$ cat src/rtl/pmem_arbiter_pkg.sv
// Shared types for the I/D-cache physical memory arbiter.
// Holds the FSM state encoding, the port identifiers and the cache line type.
package lc3b_types;

    localparam int LC3B_LINE_WIDTH = 128;

    typedef logic [LC3B_LINE_WIDTH-1:0] lc3b_line;

    typedef enum logic [1:0] {
        IDLE    = 2'd0,
        BUSY_I  = 2'd1,
        BUSY_D  = 2'd2,
        RECOVER = 2'd3
    } arb_state_t;

    typedef enum logic {
        PORT_I = 1'b0,
        PORT_D = 1'b1
    } arb_port_t;

    function automatic logic arb_is_busy(arb_state_t s);
        return (s == BUSY_I) || (s == BUSY_D);
    endfunction

endpackage

$ cat src/rtl/pmem_arbiter_if.sv
// Bundle of cache-side, memory-side and status signals around the arbiter.
// slave is the arbiter's view; master is the caches' and memory's view.
interface pmem_arbiter_if #(
    parameter int ADDR_WIDTH = 16,
    parameter int LINE_WIDTH = 128
);
    logic                  pmem_read_i;
    logic                  pmem_write_i;
    logic [ADDR_WIDTH-1:0] pmem_address_i;
    logic [LINE_WIDTH-1:0] pmem_wdata_i;
    logic                  pmem_read_d;
    logic                  pmem_write_d;
    logic [ADDR_WIDTH-1:0] pmem_address_d;
    logic [LINE_WIDTH-1:0] pmem_wdata_d;
    logic                  pmem_resp_i;
    logic                  pmem_resp_d;
    logic [LINE_WIDTH-1:0] pmem_rdata_i;
    logic [LINE_WIDTH-1:0] pmem_rdata_d;
    logic                  pmem_read;
    logic                  pmem_write;
    logic [ADDR_WIDTH-1:0] pmem_address;
    logic [LINE_WIDTH-1:0] pmem_wdata;
    logic                  pmem_resp;
    logic [LINE_WIDTH-1:0] pmem_rdata;
    logic                  grant_i;
    logic                  grant_d;
    logic                  timeout_err;

    modport slave (
        input  pmem_read_i, pmem_write_i, pmem_address_i, pmem_wdata_i,
        input  pmem_read_d, pmem_write_d, pmem_address_d, pmem_wdata_d,
        input  pmem_resp, pmem_rdata,
        output pmem_resp_i, pmem_resp_d, pmem_rdata_i, pmem_rdata_d,
        output pmem_read, pmem_write, pmem_address, pmem_wdata,
        output grant_i, grant_d, timeout_err
    );

    modport master (
        output pmem_read_i, pmem_write_i, pmem_address_i, pmem_wdata_i,
        output pmem_read_d, pmem_write_d, pmem_address_d, pmem_wdata_d,
        output pmem_resp, pmem_rdata,
        input  pmem_resp_i, pmem_resp_d, pmem_rdata_i, pmem_rdata_d,
        input  pmem_read, pmem_write, pmem_address, pmem_wdata,
        input  grant_i, grant_d, timeout_err
    );

endinterface

$ cat src/rtl/pmem_arbiter_watchdog.sv
// Busy-cycle watchdog: counts cycles of an outstanding memory request and
// raises a sticky error once the count saturates at TIMEOUT.
module arb_watchdog #(
    parameter int TIMEOUT = 255
) (
    input  logic clk,
    input  logic rst_n,
    input  logic i_clear,
    input  logic i_busy,
    input  logic i_resp,
    output logic o_timeout_err
);
    localparam int              CNT_W    = $clog2(TIMEOUT + 1);
    localparam logic [CNT_W-1:0] LP_LIMIT = CNT_W'(TIMEOUT);

    logic [CNT_W-1:0] r_cnt;
    logic             r_err;
    logic             w_tick;

    assign w_tick        = i_busy & ~i_resp & (r_cnt != LP_LIMIT);
    assign o_timeout_err = r_err;

    // The error is set on the edge where the count reaches the limit; the
    // arbiter itself keeps waiting, only reset clears the flag.
    always_ff @(posedge clk or negedge rst_n) begin
        if (!rst_n) begin
            r_cnt <= '0;
            r_err <= 1'b0;
        end else begin
            if (i_clear) begin
                r_cnt <= '0;
            end else if (w_tick) begin
                r_cnt <= r_cnt + 1'b1;
            end
            if (w_tick && (r_cnt == LP_LIMIT - 1'b1)) begin
                r_err <= 1'b1;
            end
        end
    end

endmodule

$ cat src/rtl/pmem_arbiter.sv
// Two-port (I-cache / D-cache) arbiter in front of a single physical memory.
// One transaction at a time, alternating priority on ties, one idle cycle after each response.
module pmem_arbiter
    import lc3b_types::*;
#(
    parameter int ADDR_WIDTH = 16,
    parameter int LINE_WIDTH = 128,
    parameter int TIMEOUT    = 255
) (
    input  logic           clk,
    input  logic           rst_n,
    pmem_arbiter_if.slave  bus
);
    arb_state_t            r_state;
    arb_state_t            w_state_next;
    arb_port_t             r_last_grant;
    arb_port_t             w_last_grant_next;
    logic [ADDR_WIDTH-1:0] r_addr;
    logic [ADDR_WIDTH-1:0] w_addr_next;
    logic [LINE_WIDTH-1:0] r_wdata;
    logic [LINE_WIDTH-1:0] w_wdata_next;
    logic                  r_op_write;
    logic                  w_op_write_next;
    logic                  w_req_i;
    logic                  w_req_d;
    logic                  w_grant_start;
    logic                  w_busy;
    logic                  w_resp_i;
    logic                  w_resp_d;

    assign w_req_i = bus.pmem_read_i | bus.pmem_write_i;
    assign w_req_d = bus.pmem_read_d | bus.pmem_write_d;
    assign w_busy  = arb_is_busy(r_state);

    always_ff @(posedge clk or negedge rst_n) begin
        if (!rst_n) begin
            r_state      <= IDLE;
            r_last_grant <= PORT_I;
            r_addr       <= '0;
            r_wdata      <= '0;
            r_op_write   <= 1'b0;
        end else begin
            r_state      <= w_state_next;
            r_last_grant <= w_last_grant_next;
            r_addr       <= w_addr_next;
            r_wdata      <= w_wdata_next;
            r_op_write   <= w_op_write_next;
        end
    end

    // Write wins over read when a port raises both strobes.
    always_comb begin
        w_state_next      = r_state;
        w_last_grant_next = r_last_grant;
        w_addr_next       = r_addr;
        w_wdata_next      = r_wdata;
        w_op_write_next   = r_op_write;
        w_grant_start     = 1'b0;
        case (r_state)
            IDLE: begin
                if (w_req_d && (!w_req_i || (r_last_grant == PORT_I))) begin
                    w_state_next      = BUSY_D;
                    w_last_grant_next = PORT_D;
                    w_addr_next       = bus.pmem_address_d;
                    w_wdata_next      = bus.pmem_wdata_d;
                    w_op_write_next   = bus.pmem_write_d;
                    w_grant_start     = 1'b1;
                end else if (w_req_i) begin
                    w_state_next      = BUSY_I;
                    w_last_grant_next = PORT_I;
                    w_addr_next       = bus.pmem_address_i;
                    w_wdata_next      = bus.pmem_wdata_i;
                    w_op_write_next   = bus.pmem_write_i;
                    w_grant_start     = 1'b1;
                end
            end
            BUSY_I, BUSY_D: begin
                if (bus.pmem_resp) begin
                    w_state_next = RECOVER;
                end
            end
            RECOVER: w_state_next = IDLE;
            default: w_state_next = IDLE;
        endcase
    end

    assign bus.pmem_read    = w_busy & ~r_op_write;
    assign bus.pmem_write   = w_busy & r_op_write;
    assign bus.pmem_address = r_addr;
    assign bus.pmem_wdata   = r_wdata;
    assign bus.grant_i      = (r_state == BUSY_I);
    assign bus.grant_d      = (r_state == BUSY_D);

    // Response is passed straight through to the owning port in the same cycle.
    assign w_resp_i         = bus.grant_i & bus.pmem_resp;
    assign w_resp_d         = bus.grant_d & bus.pmem_resp;
    assign bus.pmem_resp_i  = w_resp_i;
    assign bus.pmem_resp_d  = w_resp_d;
    assign bus.pmem_rdata_i = w_resp_i ? bus.pmem_rdata : '0;
    assign bus.pmem_rdata_d = w_resp_d ? bus.pmem_rdata : '0;

    arb_watchdog #(
        .TIMEOUT (TIMEOUT)
    ) u_watchdog (
        .clk           (clk),
        .rst_n         (rst_n),
        .i_clear       (w_grant_start),
        .i_busy        (w_busy),
        .i_resp        (bus.pmem_resp),
        .o_timeout_err (bus.timeout_err)
    );

endmodule

$ cat src/flat_wrapper.sv
// flat-port wrapper written by rule: the top's interface ports become plain ports
module pmem_arbiter_flat import lc3b_types::*;
#(
    parameter int ADDR_WIDTH = 16,
    parameter int LINE_WIDTH = 128,
    parameter int TIMEOUT    = 255
)
  (clk, rst_n, bus_pmem_read_i, bus_pmem_write_i, bus_pmem_address_i, bus_pmem_wdata_i, bus_pmem_read_d, bus_pmem_write_d, bus_pmem_address_d, bus_pmem_wdata_d, bus_pmem_resp, bus_pmem_rdata, bus_pmem_resp_i, bus_pmem_resp_d, bus_pmem_rdata_i, bus_pmem_rdata_d, bus_pmem_read, bus_pmem_write, bus_pmem_address, bus_pmem_wdata, bus_grant_i, bus_grant_d, bus_timeout_err);
  pmem_arbiter_if #(.ADDR_WIDTH(ADDR_WIDTH), .LINE_WIDTH(LINE_WIDTH)) bus_i ();
  input  logic clk;
  input  logic rst_n;
  input wire logic [$bits(bus_i.pmem_read_i)-1:0] bus_pmem_read_i;
  input wire logic [$bits(bus_i.pmem_write_i)-1:0] bus_pmem_write_i;
  input wire logic [$bits(bus_i.pmem_address_i)-1:0] bus_pmem_address_i;
  input wire logic [$bits(bus_i.pmem_wdata_i)-1:0] bus_pmem_wdata_i;
  input wire logic [$bits(bus_i.pmem_read_d)-1:0] bus_pmem_read_d;
  input wire logic [$bits(bus_i.pmem_write_d)-1:0] bus_pmem_write_d;
  input wire logic [$bits(bus_i.pmem_address_d)-1:0] bus_pmem_address_d;
  input wire logic [$bits(bus_i.pmem_wdata_d)-1:0] bus_pmem_wdata_d;
  input wire logic [$bits(bus_i.pmem_resp)-1:0] bus_pmem_resp;
  input wire logic [$bits(bus_i.pmem_rdata)-1:0] bus_pmem_rdata;
  output wire logic [$bits(bus_i.pmem_resp_i)-1:0] bus_pmem_resp_i;
  output wire logic [$bits(bus_i.pmem_resp_d)-1:0] bus_pmem_resp_d;
  output wire logic [$bits(bus_i.pmem_rdata_i)-1:0] bus_pmem_rdata_i;
  output wire logic [$bits(bus_i.pmem_rdata_d)-1:0] bus_pmem_rdata_d;
  output wire logic [$bits(bus_i.pmem_read)-1:0] bus_pmem_read;
  output wire logic [$bits(bus_i.pmem_write)-1:0] bus_pmem_write;
  output wire logic [$bits(bus_i.pmem_address)-1:0] bus_pmem_address;
  output wire logic [$bits(bus_i.pmem_wdata)-1:0] bus_pmem_wdata;
  output wire logic [$bits(bus_i.grant_i)-1:0] bus_grant_i;
  output wire logic [$bits(bus_i.grant_d)-1:0] bus_grant_d;
  output wire logic [$bits(bus_i.timeout_err)-1:0] bus_timeout_err;
  assign bus_i.pmem_read_i = bus_pmem_read_i;
  assign bus_i.pmem_write_i = bus_pmem_write_i;
  assign bus_i.pmem_address_i = bus_pmem_address_i;
  assign bus_i.pmem_wdata_i = bus_pmem_wdata_i;
  assign bus_i.pmem_read_d = bus_pmem_read_d;
  assign bus_i.pmem_write_d = bus_pmem_write_d;
  assign bus_i.pmem_address_d = bus_pmem_address_d;
  assign bus_i.pmem_wdata_d = bus_pmem_wdata_d;
  assign bus_i.pmem_resp = bus_pmem_resp;
  assign bus_i.pmem_rdata = bus_pmem_rdata;
  assign bus_pmem_resp_i = bus_i.pmem_resp_i;
  assign bus_pmem_resp_d = bus_i.pmem_resp_d;
  assign bus_pmem_rdata_i = bus_i.pmem_rdata_i;
  assign bus_pmem_rdata_d = bus_i.pmem_rdata_d;
  assign bus_pmem_read = bus_i.pmem_read;
  assign bus_pmem_write = bus_i.pmem_write;
  assign bus_pmem_address = bus_i.pmem_address;
  assign bus_pmem_wdata = bus_i.pmem_wdata;
  assign bus_grant_i = bus_i.grant_i;
  assign bus_grant_d = bus_i.grant_d;
  assign bus_timeout_err = bus_i.timeout_err;
  pmem_arbiter #(.ADDR_WIDTH(ADDR_WIDTH), .LINE_WIDTH(LINE_WIDTH), .TIMEOUT(TIMEOUT)) u_core (.clk(clk), .rst_n(rst_n), .bus(bus_i));
endmodule
$ cat config.mk
export PLATFORM = asap7
export DESIGN_NAME = pmem_arbiter_flat
export DESIGN_NICKNAME = d
export VERILOG_FILES = /design/src/rtl/pmem_arbiter_pkg.sv /design/src/rtl/pmem_arbiter_if.sv /design/src/rtl/pmem_arbiter_watchdog.sv /design/src/rtl/pmem_arbiter.sv /design/src/flat_wrapper.sv
export SDC_FILE = /design/constraint.sdc
export NUM_CORES = 1
export LEC_CHECK = 0
export BUFFER_PORTS_ARGS = -buffer_cell BUFx4_ASAP7_75t_R
export CELL_PAD_IN_SITES_DETAIL_PLACEMENT = 0
export CELL_PAD_IN_SITES_GLOBAL_PLACEMENT = 1
export CORE_AREA = 1.5 1.5 26.7 26.9
export CORNER = WC
export DETAILED_ROUTE_END_ITERATION = 6
export DIE_AREA = 0 0 28.2 28.4
export GPL_ROUTABILITY_DRIVEN = 0
export PLACE_DENSITY = 0.7
export SETUP_SLACK_MARGIN = 2.0
export SYNTH_ARGS = -nofsm -noshare
export SYNTH_HDL_FRONTEND = slang
export SYNTH_HIERARCHICAL = 1
export SYNTH_MINIMUM_KEEP_SIZE = 0
export SYNTH_SLANG_ARGS = --single-unit
$ cat constraint.sdc
# times in ps, capacitances in fF
create_clock -name clk -period 650 [get_ports clk]
set_input_delay 130 -clock clk [delete_from_list [all_inputs] [get_ports clk]]
set_output_delay 130 -clock clk [all_outputs]
set_load 1 [all_outputs]
==> results.json, run 1 <==
{
  "run_status": "finished, final reports clean",
  "wl_mm": 7.12,
  "vias": 14400,
  "start_util_pct": 23.6,
  "worstMarginPinSlew_ps": 247,
  "layout_commonest_cell": "BUFx4",
  "crit_type": "reg -> out",
  "grt_max_degree": 72,
  "critPathMaxFanout": 29,
  "core_area_um2": 632,
  "drt-initial-drc-count": 277,
  "worst_ep_required_time_ps": 520,
  "n_antenna_cell": 0,
  "peakVddDrop_uv": 2300,
  "die-area_um2": 801,
  "clock_path_buffers": 2,
  "yosysSeqAreaShare_pct": 39.9,
  "synth_fa_ha_area_share_pct": 0,
  "layout_common_cells": "BUFx4, AND2x2, INVx1, DFFASRHQNx1, TIEHIx1",
  "hold_ws_ps": 30.5,
  "grt_pass1_vias": 14000,
  "dp_hpwl_mm": 5.91,
  "drc": 0,
  "drive_gt1_share_pct": 69.2,
  "grtUsageTotal_pct": 10.3,
  "drv_cap": 0,
  "postSynthCellCount": 1155,
  "synthToLayoutAreaGrowth_pct": 67.0,
  "dieHeight_um": 28.4,
  "port_buffers": 829,
  "wl_m2_mm": 2.12,
  "clk_pin_slew_ps": 21,
  "power_mw": 1.76,
  "fin_setup_tns_ps": 0,
  "num_io_pins": 830,
  "critPathArrivalTime_ps": 490,
  "ctsHtreeMaxLevel": 4,
  "cts_buffers": 17,
  "wl_m3_mm": 2.91,
  "rows": 93,
  "nFillCells": 3159,
  "grt-ovfl-total": 0,
  "stdcell_area_um2": 249,
  "maxSlewViolCount": 0,
  "synth_area_um2": 149,
  "final_util_pct": 39.4,
  "yosys_warnings": 34,
  "m4_length_mm": 1.08,
  "fin_crit_sh_pct": 95.4,
  "rsz0062_at_grt": "false",
  "place_area_um2": 241,
  "synthSimpleGateAreaFrac_pct": 25.6,
  "end_kind": "output pin",
  "die_x_um": 28.2,
  "fin_skew_ps": 20.4,
  "avgViaCountPerCell": 6.18,
  "grt_pass1_wl_mm": 9.74,
  "yosys.area_share.xor_xnor_pct": 0,
  "clock_latency_ps": 128,
  "cts.sinks": 157,
  "cts_root_buf": "BUFx8",
  "cts_tree": "built",
  "synth_cell_type_count": 25,
  "synth_compound_area_share_pct": 23.8,
  "syn_avg_cell_area_um2": 0.129,
  "hold_violations": 0,
  "ys_ff_latch": 157,
  "max_slew_margin_pct": 23.0,
  "min_period_ps": 620,
  "setup_viol": 0,
  "max_freq_ghz": 1.61,
  "cp-start-kind": "flop",
  "hp-class": "in -> async",
  "nets": 2511,
  "routedWlPerCell_um": 3.05,
  "power.density_nw_per_um2": 7080,
  "p_leak_nw": 3660,
  "postRouteAntennaNets": 0,
  "synth_comb_area_leader": "simple AND/OR/NAND/NOR gates",
  "firstDrtPassIters": 4
}
## area by class of cell
class / instances / area, µm² / area share [%]
Clock buffer: 21 / 6.09 / 2.45
Timing Repair Buffer: 857 / 87.6 / 35.2
Multi-Input combinational cell: 740 / 73.8 / 29.6
Inverter: 158 / 6.95 / 2.79
Tie cell: 157 / 6.87 / 2.76
Sequential cell: 157 / 59.5 / 23.9
Clock inverter: 10 / 1.55 / 0.620
Tap cell: 233 / 6.79 / 2.73
## sequential cells by signal, indices dropped and copies added, names as in the netlist
name,flops
u_core/u_watchdog/r_cnt,8
u_core/r_state,2
u_core/u_watchdog/o_timeout_err,1
u_core/r_last_grant,1
u_core/r_op_write,1
u_core/bus.pmem_wdata,128
u_core/bus.pmem_address,16
## cells by family after synthesis
logic type,after synthesis
and+or+nand+nor,435
AOI/OAI and AO/OA,305
buffers and inverters,256
DFF,157
other,2
## repair_timing
action	in CTS	in global routing
gates resized for setup	1	8
hold buffers	0	0
setup buffers	0	1
setup endpoints to repair	10	235
## final timing paths
check | to | slack, ps | start | cells after the start
max | bus_pmem_rdata_d[50] | 30 | u_core/r_state[1] | 5
min | u_core/bus.pmem_wdata[37] | 31 | rst_n | 1
max reg2reg | u_core/bus.pmem_address[10] | 164 | u_core/r_state[0] | 6
min reg2reg | u_core/u_watchdog/o_timeout_err | 81 | u_core/u_watchdog/o_timeout_err | 1
max in group asynchronous | u_core/bus.pmem_wdata[50] | 411 | rst_n | 2
min in group clk | u_core/u_watchdog/o_timeout_err | 60 | bus_pmem_resp | 3
## synth_stat cells
| cell | instances | area, µm² |
|---|---|---|
| AND3x1 | 6 | 0.525 |
| OR4x1 | 3 | 0.306 |
| OA22x2 | 144 | 21.0 |
| OR3x1 | 5 | 0.437 |
| AO221x1 | 1 | 0.146 |
| OA21x2 | 2 | 0.204 |
| AND5x1 | 1 | 0.117 |
| DFFASRHQNx1 | 157 | 59.5 |
| OAI21x1 | 2 | 0.233 |
| AND2x2 | 405 | 35.4 |
| NOR2x1 | 4 | 0.350 |
| BUFx3 | 13 | 1.14 |
| TIEHIx1 | 2 | 0.0875 |
| NAND2x1 | 4 | 0.350 |
| BUFx2 | 75 | 5.47 |
| AND4x1 | 1 | 0.102 |
| BUFx6f | 3 | 0.437 |
| AO21x1 | 148 | 12.9 |
| OR2x2 | 5 | 0.437 |
| INVx1 | 158 | 6.91 |
| OA211x2 | 4 | 0.467 |
| AOI21x1 | 3 | 0.350 |
| NOR3x1 | 1 | 0.160 |
| BUFx12f | 7 | 1.84 |
| AO31x2 | 1 | 0.233 |
## critical path, stage by stage (launching register included)
cell and delay [ps]:
DFFASRHQNx1 110, INVx1 28, AND3x2 61, BUFx3 70, AND2x2 49, BUFx4 35
## layer usage
| layer | vias up | share of wire (%) | track usage (%) |
|---|---|---|---|
| M1 | 5405 | - | - |
| M2 | 7384 | 30 | 17.5 |
| M4 | 501 | 15 | 7.57 |
| M3 | 1117 | 41 | 18.1 |
| M6 | 0 | 0 | 0 |
| M7 | - | 0 | 0 |
| M5 | 4 | 14 | 8.41 |
## power by group
group | internal [mW] | switching [mW]
Combinational | 0.611 | 0.434
Sequential | 0.404 | 0.0329
Clock | 0.167 | 0.111
## through the flow
stage	worst slack, ps	instances
5_1_grt	9.10	2333
6_report	30.2	2333
2_1_floorplan	201	1310
4_1_cts	6.74	2332
3_5_place_dp	102	2301
3_3_place_gp	112	2301
Note: power is estimated with default switching activity, not from simulation.
==> run 2: changes to the inputs <==
--- a/config.mk
+++ b/config.mk
@@ -13,6 +13,7 @@
 export DETAILED_ROUTE_END_ITERATION = 6
 export DIE_AREA = 0 0 28.2 28.4
 export GPL_ROUTABILITY_DRIVEN = 0
+export GPL_TIMING_DRIVEN = 0
 export PLACE_DENSITY = 0.7
 export SETUP_SLACK_MARGIN = 2.0
 export SYNTH_ARGS = -nofsm -noshare
==> run 2 against run 1 <==
  * Combinational power up 6%
  * Largest power group unchanged
  * First-iteration DRC count down 33%
  * Critical path depth up 1
  * Clock power down 2%
  * Via count up 4.6%
==> results.json, run 2 (synthesis gave the netlist of run 1 again) <==
{
  "run_status": "finished, final reports clean",
  "cts_buffers": 17,
  "crit_type": "reg -> out",
  "largest_reg_flops": 128,
  "maxSlewViolCount": 0,
  "ctsHtreeMaxLevel": 4,
  "grt-ovfl-total": 0,
  "hold_ws_ps": 22.4,
  "grtUsageTotal_pct": 11.1,
  "drv_cap": 0,
  "cts_root_buf": "BUFx8",
  "n_antenna_cell": 0,
  "vias": 15100,
  "layout_commonest_cell": "BUFx4",
  "peakVddDrop_uv": 2440,
  "firstDrtPassIters": 4,
  "cts_tree": "built",
  "rows": 93,
  "die-area_um2": 801,
  "critPathArrivalTime_ps": 496,
  "cts.sinks": 157,
  "layout_common_cells": "BUFx4, AND2x2, INVx1",
  "crit_slowest_cell": "DFFASRHQNx1",
  "core_area_um2": 632,
  "port_buffers": 829,
  "die_x_um": 28.2,
  "grt_max_degree": 64,
  "drc": 0,
  "drive_gt1_share_pct": 70.0,
  "clock_path_buffers": 2,
  "max_slew_margin_pct": 58.5,
  "synthToLayoutAreaGrowth_pct": 71.8,
  "setup_viol": 0,
  "hold_violations": 0,
  "clk_pin_slew_ps": 21,
  "avgViaCountPerCell": 6.27,
  "fin_crit_sh_pct": 96.3,
  "cp-start-kind": "flop",
  "min_period_ps": 626,
  "nets": 2584,
  "worstMarginPinSlew_ps": 133,
  "cp_cell_sequence": "INVx1, AND3x1, BUFx4f, BUFx2, AND2x2, BUFx4",
  "critPathMaxFanout": 10,
  "postRouteAntennaNets": 0,
  "p_leak_nw": 3790,
  "grt_pass1_wl_mm": 10.4,
  "worst_ep_required_time_ps": 520,
  "dieHeight_um": 28.4,
  "hold_buffers": 0,
  "power_mw": 1.82,
  "rsz0062_at_grt": "true",
  "wl_mm": 7.64,
  "dp_hpwl_mm": 6.62,
  "grt_pass1_vias": 14400,
  "cpPeakStageDelay_ps": 114,
  "drt-initial-drc-count": 186,
  "hp-class": "in -> async",
  "num_io_pins": 830,
  "power.density_nw_per_um2": 7090,
  "end_kind": "output pin",
  "fin_skew_ps": 8.58,
  "routedWlPerCell_um": 3.18,
  "max_freq_ghz": 1.60,
  "final_util_pct": 40.6,
  "start_util_pct": 23.6,
  "clock_latency_ps": 117
}
run 2: layout make-up:
type                            count  area [µm²]
Clock buffer                       20        5.89
Tap cell                          233        6.79
Fill cell                        3255         376
Multi-Input combinational cell    740        73.8
Sequential cell                   157        59.5
Inverter                          158        6.91
Timing Repair Buffer              832        85.6
Clock inverter                     11        1.78
Tie cell                          157        6.87
Buffer                             98        9.13
run 2: critical path: cells and delay by family, from the launching register on:
kind,cells,cell delay (ps)
buffers and inverters,4,164
DFF,1,114
and+or+nand+nor,2,98
run 2: where the power goes:
part	total, mW	leakage [nW]	internal, mW	switching (mW)
logic	1.11	3240	0.643	0.462
registers	0.438	406	0.404	0.0327
clock network	0.272	149	0.161	0.110
run 2: worst paths after layout:
path | from | endpoint | slack (ps) | cells past startpoint
max reg2reg | u_core/r_state[1] | u_core/u_watchdog/r_cnt[0] | 145 | 9
min | rst_n | u_core/bus.pmem_wdata[35] | 22 | 1
min in group clk | bus_pmem_resp | u_core/u_watchdog/o_timeout_err | 70 | 3
min reg2reg | u_core/u_watchdog/o_timeout_err | u_core/u_watchdog/o_timeout_err | 81 | 1
max in group asynchronous | rst_n | u_core/bus.pmem_wdata[104] | 465 | 2
max | u_core/r_state[0] | bus_pmem_rdata_i[125] | 24 | 6
run 2: routing by layer:
| layer | part of all wire (%) | wire length, µm | track usage [%] |
|---|---|---|---|
| M7 | 0 | 0 | 0 |
| M6 | 0 | 0 | 0 |
| M5 | 13 | 984 | 8.05 |
| M4 | 15 | 1150 | 7.79 |
| M3 | 42 | 3190 | 20.2 |
| M2 | 30 | 2320 | 19.4 |
run 2: what timing repair did:
| item | 4_1_cts | 5_1_grt |
|---|---|---|
| setup buffers | 0 | 1 |
| resized for setup | 5 | 10 |
| endpoints found under the setup margin | 158 | 163 |
run 2: metrics by stage:
| step | std cells | cell area, µm² | setup TNS, ps | setup WS [ps] |
|---|---|---|---|---|
| 3_3_place_gp | 2372 | 247 | 0 | 80.6 |
| 2_1_floorplan | 1310 | 156 | 0 | 201 |
| 6_report | 2406 | 256 | 0 | 24.3 |
| 3_5_place_dp | 2374 | 248 | 0 | 78.2 |
| 4_1_cts | 2405 | 256 | 0 | 5.40 |
| 5_1_grt | 2406 | 256 | -31.7 | -2.22 |
==> run 3: changes to the inputs <==
--- a/config.mk
+++ b/config.mk
@@ -14,7 +14,9 @@
 export DIE_AREA = 0 0 28.2 28.4
 export GPL_ROUTABILITY_DRIVEN = 0
 export GPL_TIMING_DRIVEN = 0
+export MAX_ROUTING_LAYER = M5
 export PLACE_DENSITY = 0.7
+export REMOVE_ABC_BUFFERS = 1
 export SETUP_SLACK_MARGIN = 2.0
 export SYNTH_ARGS = -nofsm -noshare
 export SYNTH_HDL_FRONTEND = slang
==> run 3 against run 2 <==
  * Final cell count fell by 1.7%
  * Maximum frequency fell by 0.23%
  * Count of clock-buffer cells in the layout fell by 1
  * Power grew 0.68%
  * Critical endpoint is now bus_pmem_rdata_i[91]
  * Largest cell class unchanged
==> results.json, run 3 (synthesis gave the netlist of run 1 again) <==
{
  "run_status": "finished, final reports clean",
  "clock_latency_ps": 126,
  "worst_ep_required_time_ps": 520,
  "rows": 93,
  "fin_skew_ps": 19.6,
  "drc": 0,
  "largest_reg_flops": 128,
  "core_area_um2": 632,
  "min_period_ps": 627,
  "power_mw": 1.83,
  "final_util_pct": 40.8,
  "top_usage_layer": "M2",
  "wl_mm": 6.82,
  "cp-start-kind": "flop",
  "max_freq_ghz": 1.59,
  "grt_pass1_vias": 14200,
  "routedWlPerCell_um": 2.88,
  "hold_buffers": 0,
  "power.density_nw_per_um2": 7090,
  "start_util_pct": 23.6,
  "grt-ovfl-total": 0,
  "clk_pin_slew_ps": 22,
  "cts_root_buf": "BUFx8",
  "end_kind": "output pin",
  "hold_violations": 0,
  "rsz0062_at_grt": "true",
  "fin_crit_sh_pct": 96.5,
  "m4_usage_pct": 9.51,
  "use_m3_pct": 16.8,
  "hold_ws_ps": 29.6,
  "firstDrtPassIters": 4,
  "crit_type": "reg -> out",
  "grt_max_degree": 101,
  "dp_hpwl_mm": 5.87,
  "dieHeight_um": 28.4,
  "drt-initial-drc-count": 270,
  "critPathMaxFanout": 19,
  "setup_viol": 0,
  "synthToLayoutAreaGrowth_pct": 72.9,
  "die-area_um2": 801,
  "avgViaCountPerCell": 6.13,
  "grtUsageTotal_pct": 12.9,
  "peakVddDrop_uv": 2420,
  "num_io_pins": 830,
  "cts_tree": "built",
  "clock_path_buffers": 2,
  "layout_commonest_cell": "BUFx4",
  "grt_pass1_wl_mm": 9.46,
  "cts.sinks": 157,
  "maxSlewViolCount": 0,
  "drv_cap": 0,
  "critPathArrivalTime_ps": 497,
  "hp-class": "in -> async",
  "n_antenna_cell": 0,
  "ctsHtreeMaxLevel": 4,
  "die_x_um": 28.2,
  "p_leak_nw": 3890,
  "vias": 14500,
  "rr_worst_depth": 12,
  "drive_gt1_share_pct": 69.7,
  "max_slew_margin_pct": 54.1,
  "worstMarginPinSlew_ps": 147,
  "cts_buffers": 17,
  "m2_usage_pct": 17.7,
  "layout_common_cells": "BUFx4, AND2x2, DFFASRHQNx1, TIEHIx1, INVx1",
  "postRouteAntennaNets": 0,
  "port_buffers": 829,
  "nets": 2542
}
[run 3: changes by cell type in the layout (fill, tap and decap cells not counted), sizes merged]
cell / change
BUF: -43
CKINVDC: +1
INV: +1
[run 3: per-stage QoR]
stage	TNS [ps]	std cells	setup slack, ps	area (µm²)
global route	0	2365	1.46	258
CTS	0	2363	3.61	258
detailed placement	-8681	2330	-161	249
finish	0	2365	22.9	258
global placement	-402468	2274	-2024	238
floorplan	-209401	1212	-1124	147
[run 3: final cells by class]
type                            instances  area (µm²)
Tie cell                              157        6.87
Clock inverter                         13        2.13
Clock buffer                           19        5.69
Tap cell                              233        6.79
Fill cell                            3113         374
Sequential cell                       157        59.5
Multi-Input combinational cell        740        74.1
Timing Repair Buffer                  888        95.6
Inverter                              158        7.25
[run 3: power breakdown]
group	leakage [nW]	switching (mW)	internal, mW
logic	3330	0.446	0.668
registers	406	0.0327	0.404
clock network	150	0.116	0.160
[run 3: worst paths after layout]
check | slack (ps) | endpoint | start
max in group asynchronous | 469 | u_core/r_state[1] | rst_n
min in group clk | 58 | u_core/u_watchdog/o_timeout_err | bus_pmem_resp
hold / removal | 30 | u_core/bus.pmem_wdata[97] | rst_n
setup / recovery | 23 | bus_pmem_rdata_i[91] | u_core/r_state[0]
hold reg to reg | 84 | u_core/u_watchdog/o_timeout_err | u_core/u_watchdog/o_timeout_err
setup reg to reg | 41 | u_core/u_watchdog/r_cnt[1] | u_core/r_state[0]
[run 3: worst max-delay path, cell delays in order, from the launching register on]
cell         delay (ps)
DFFASRHQNx1          93
INVx1                28
AND3x4               49
BUFx12f              33
BUFx12f              31
BUFx12f              28
BUFx12f              28
AND2x2               32
BUFx4                35
[run 3: repair_timing]
action / in CTS / in global routing
endpoints found under the setup margin: 180 / 102
cloned: 0 / 1
setup buffers: 8 / 2
pin swaps: 2 / 1
hold endpoints to repair: 0 / 0
resized for setup: 17 / 6
[run 3: metal layers]
metal  wire [µm]  vias up
M7             0        -
M6             0        0
M5           698        0
M4          1340      393
M3          2650     1232
M2          2130     7396
M1             -     5468
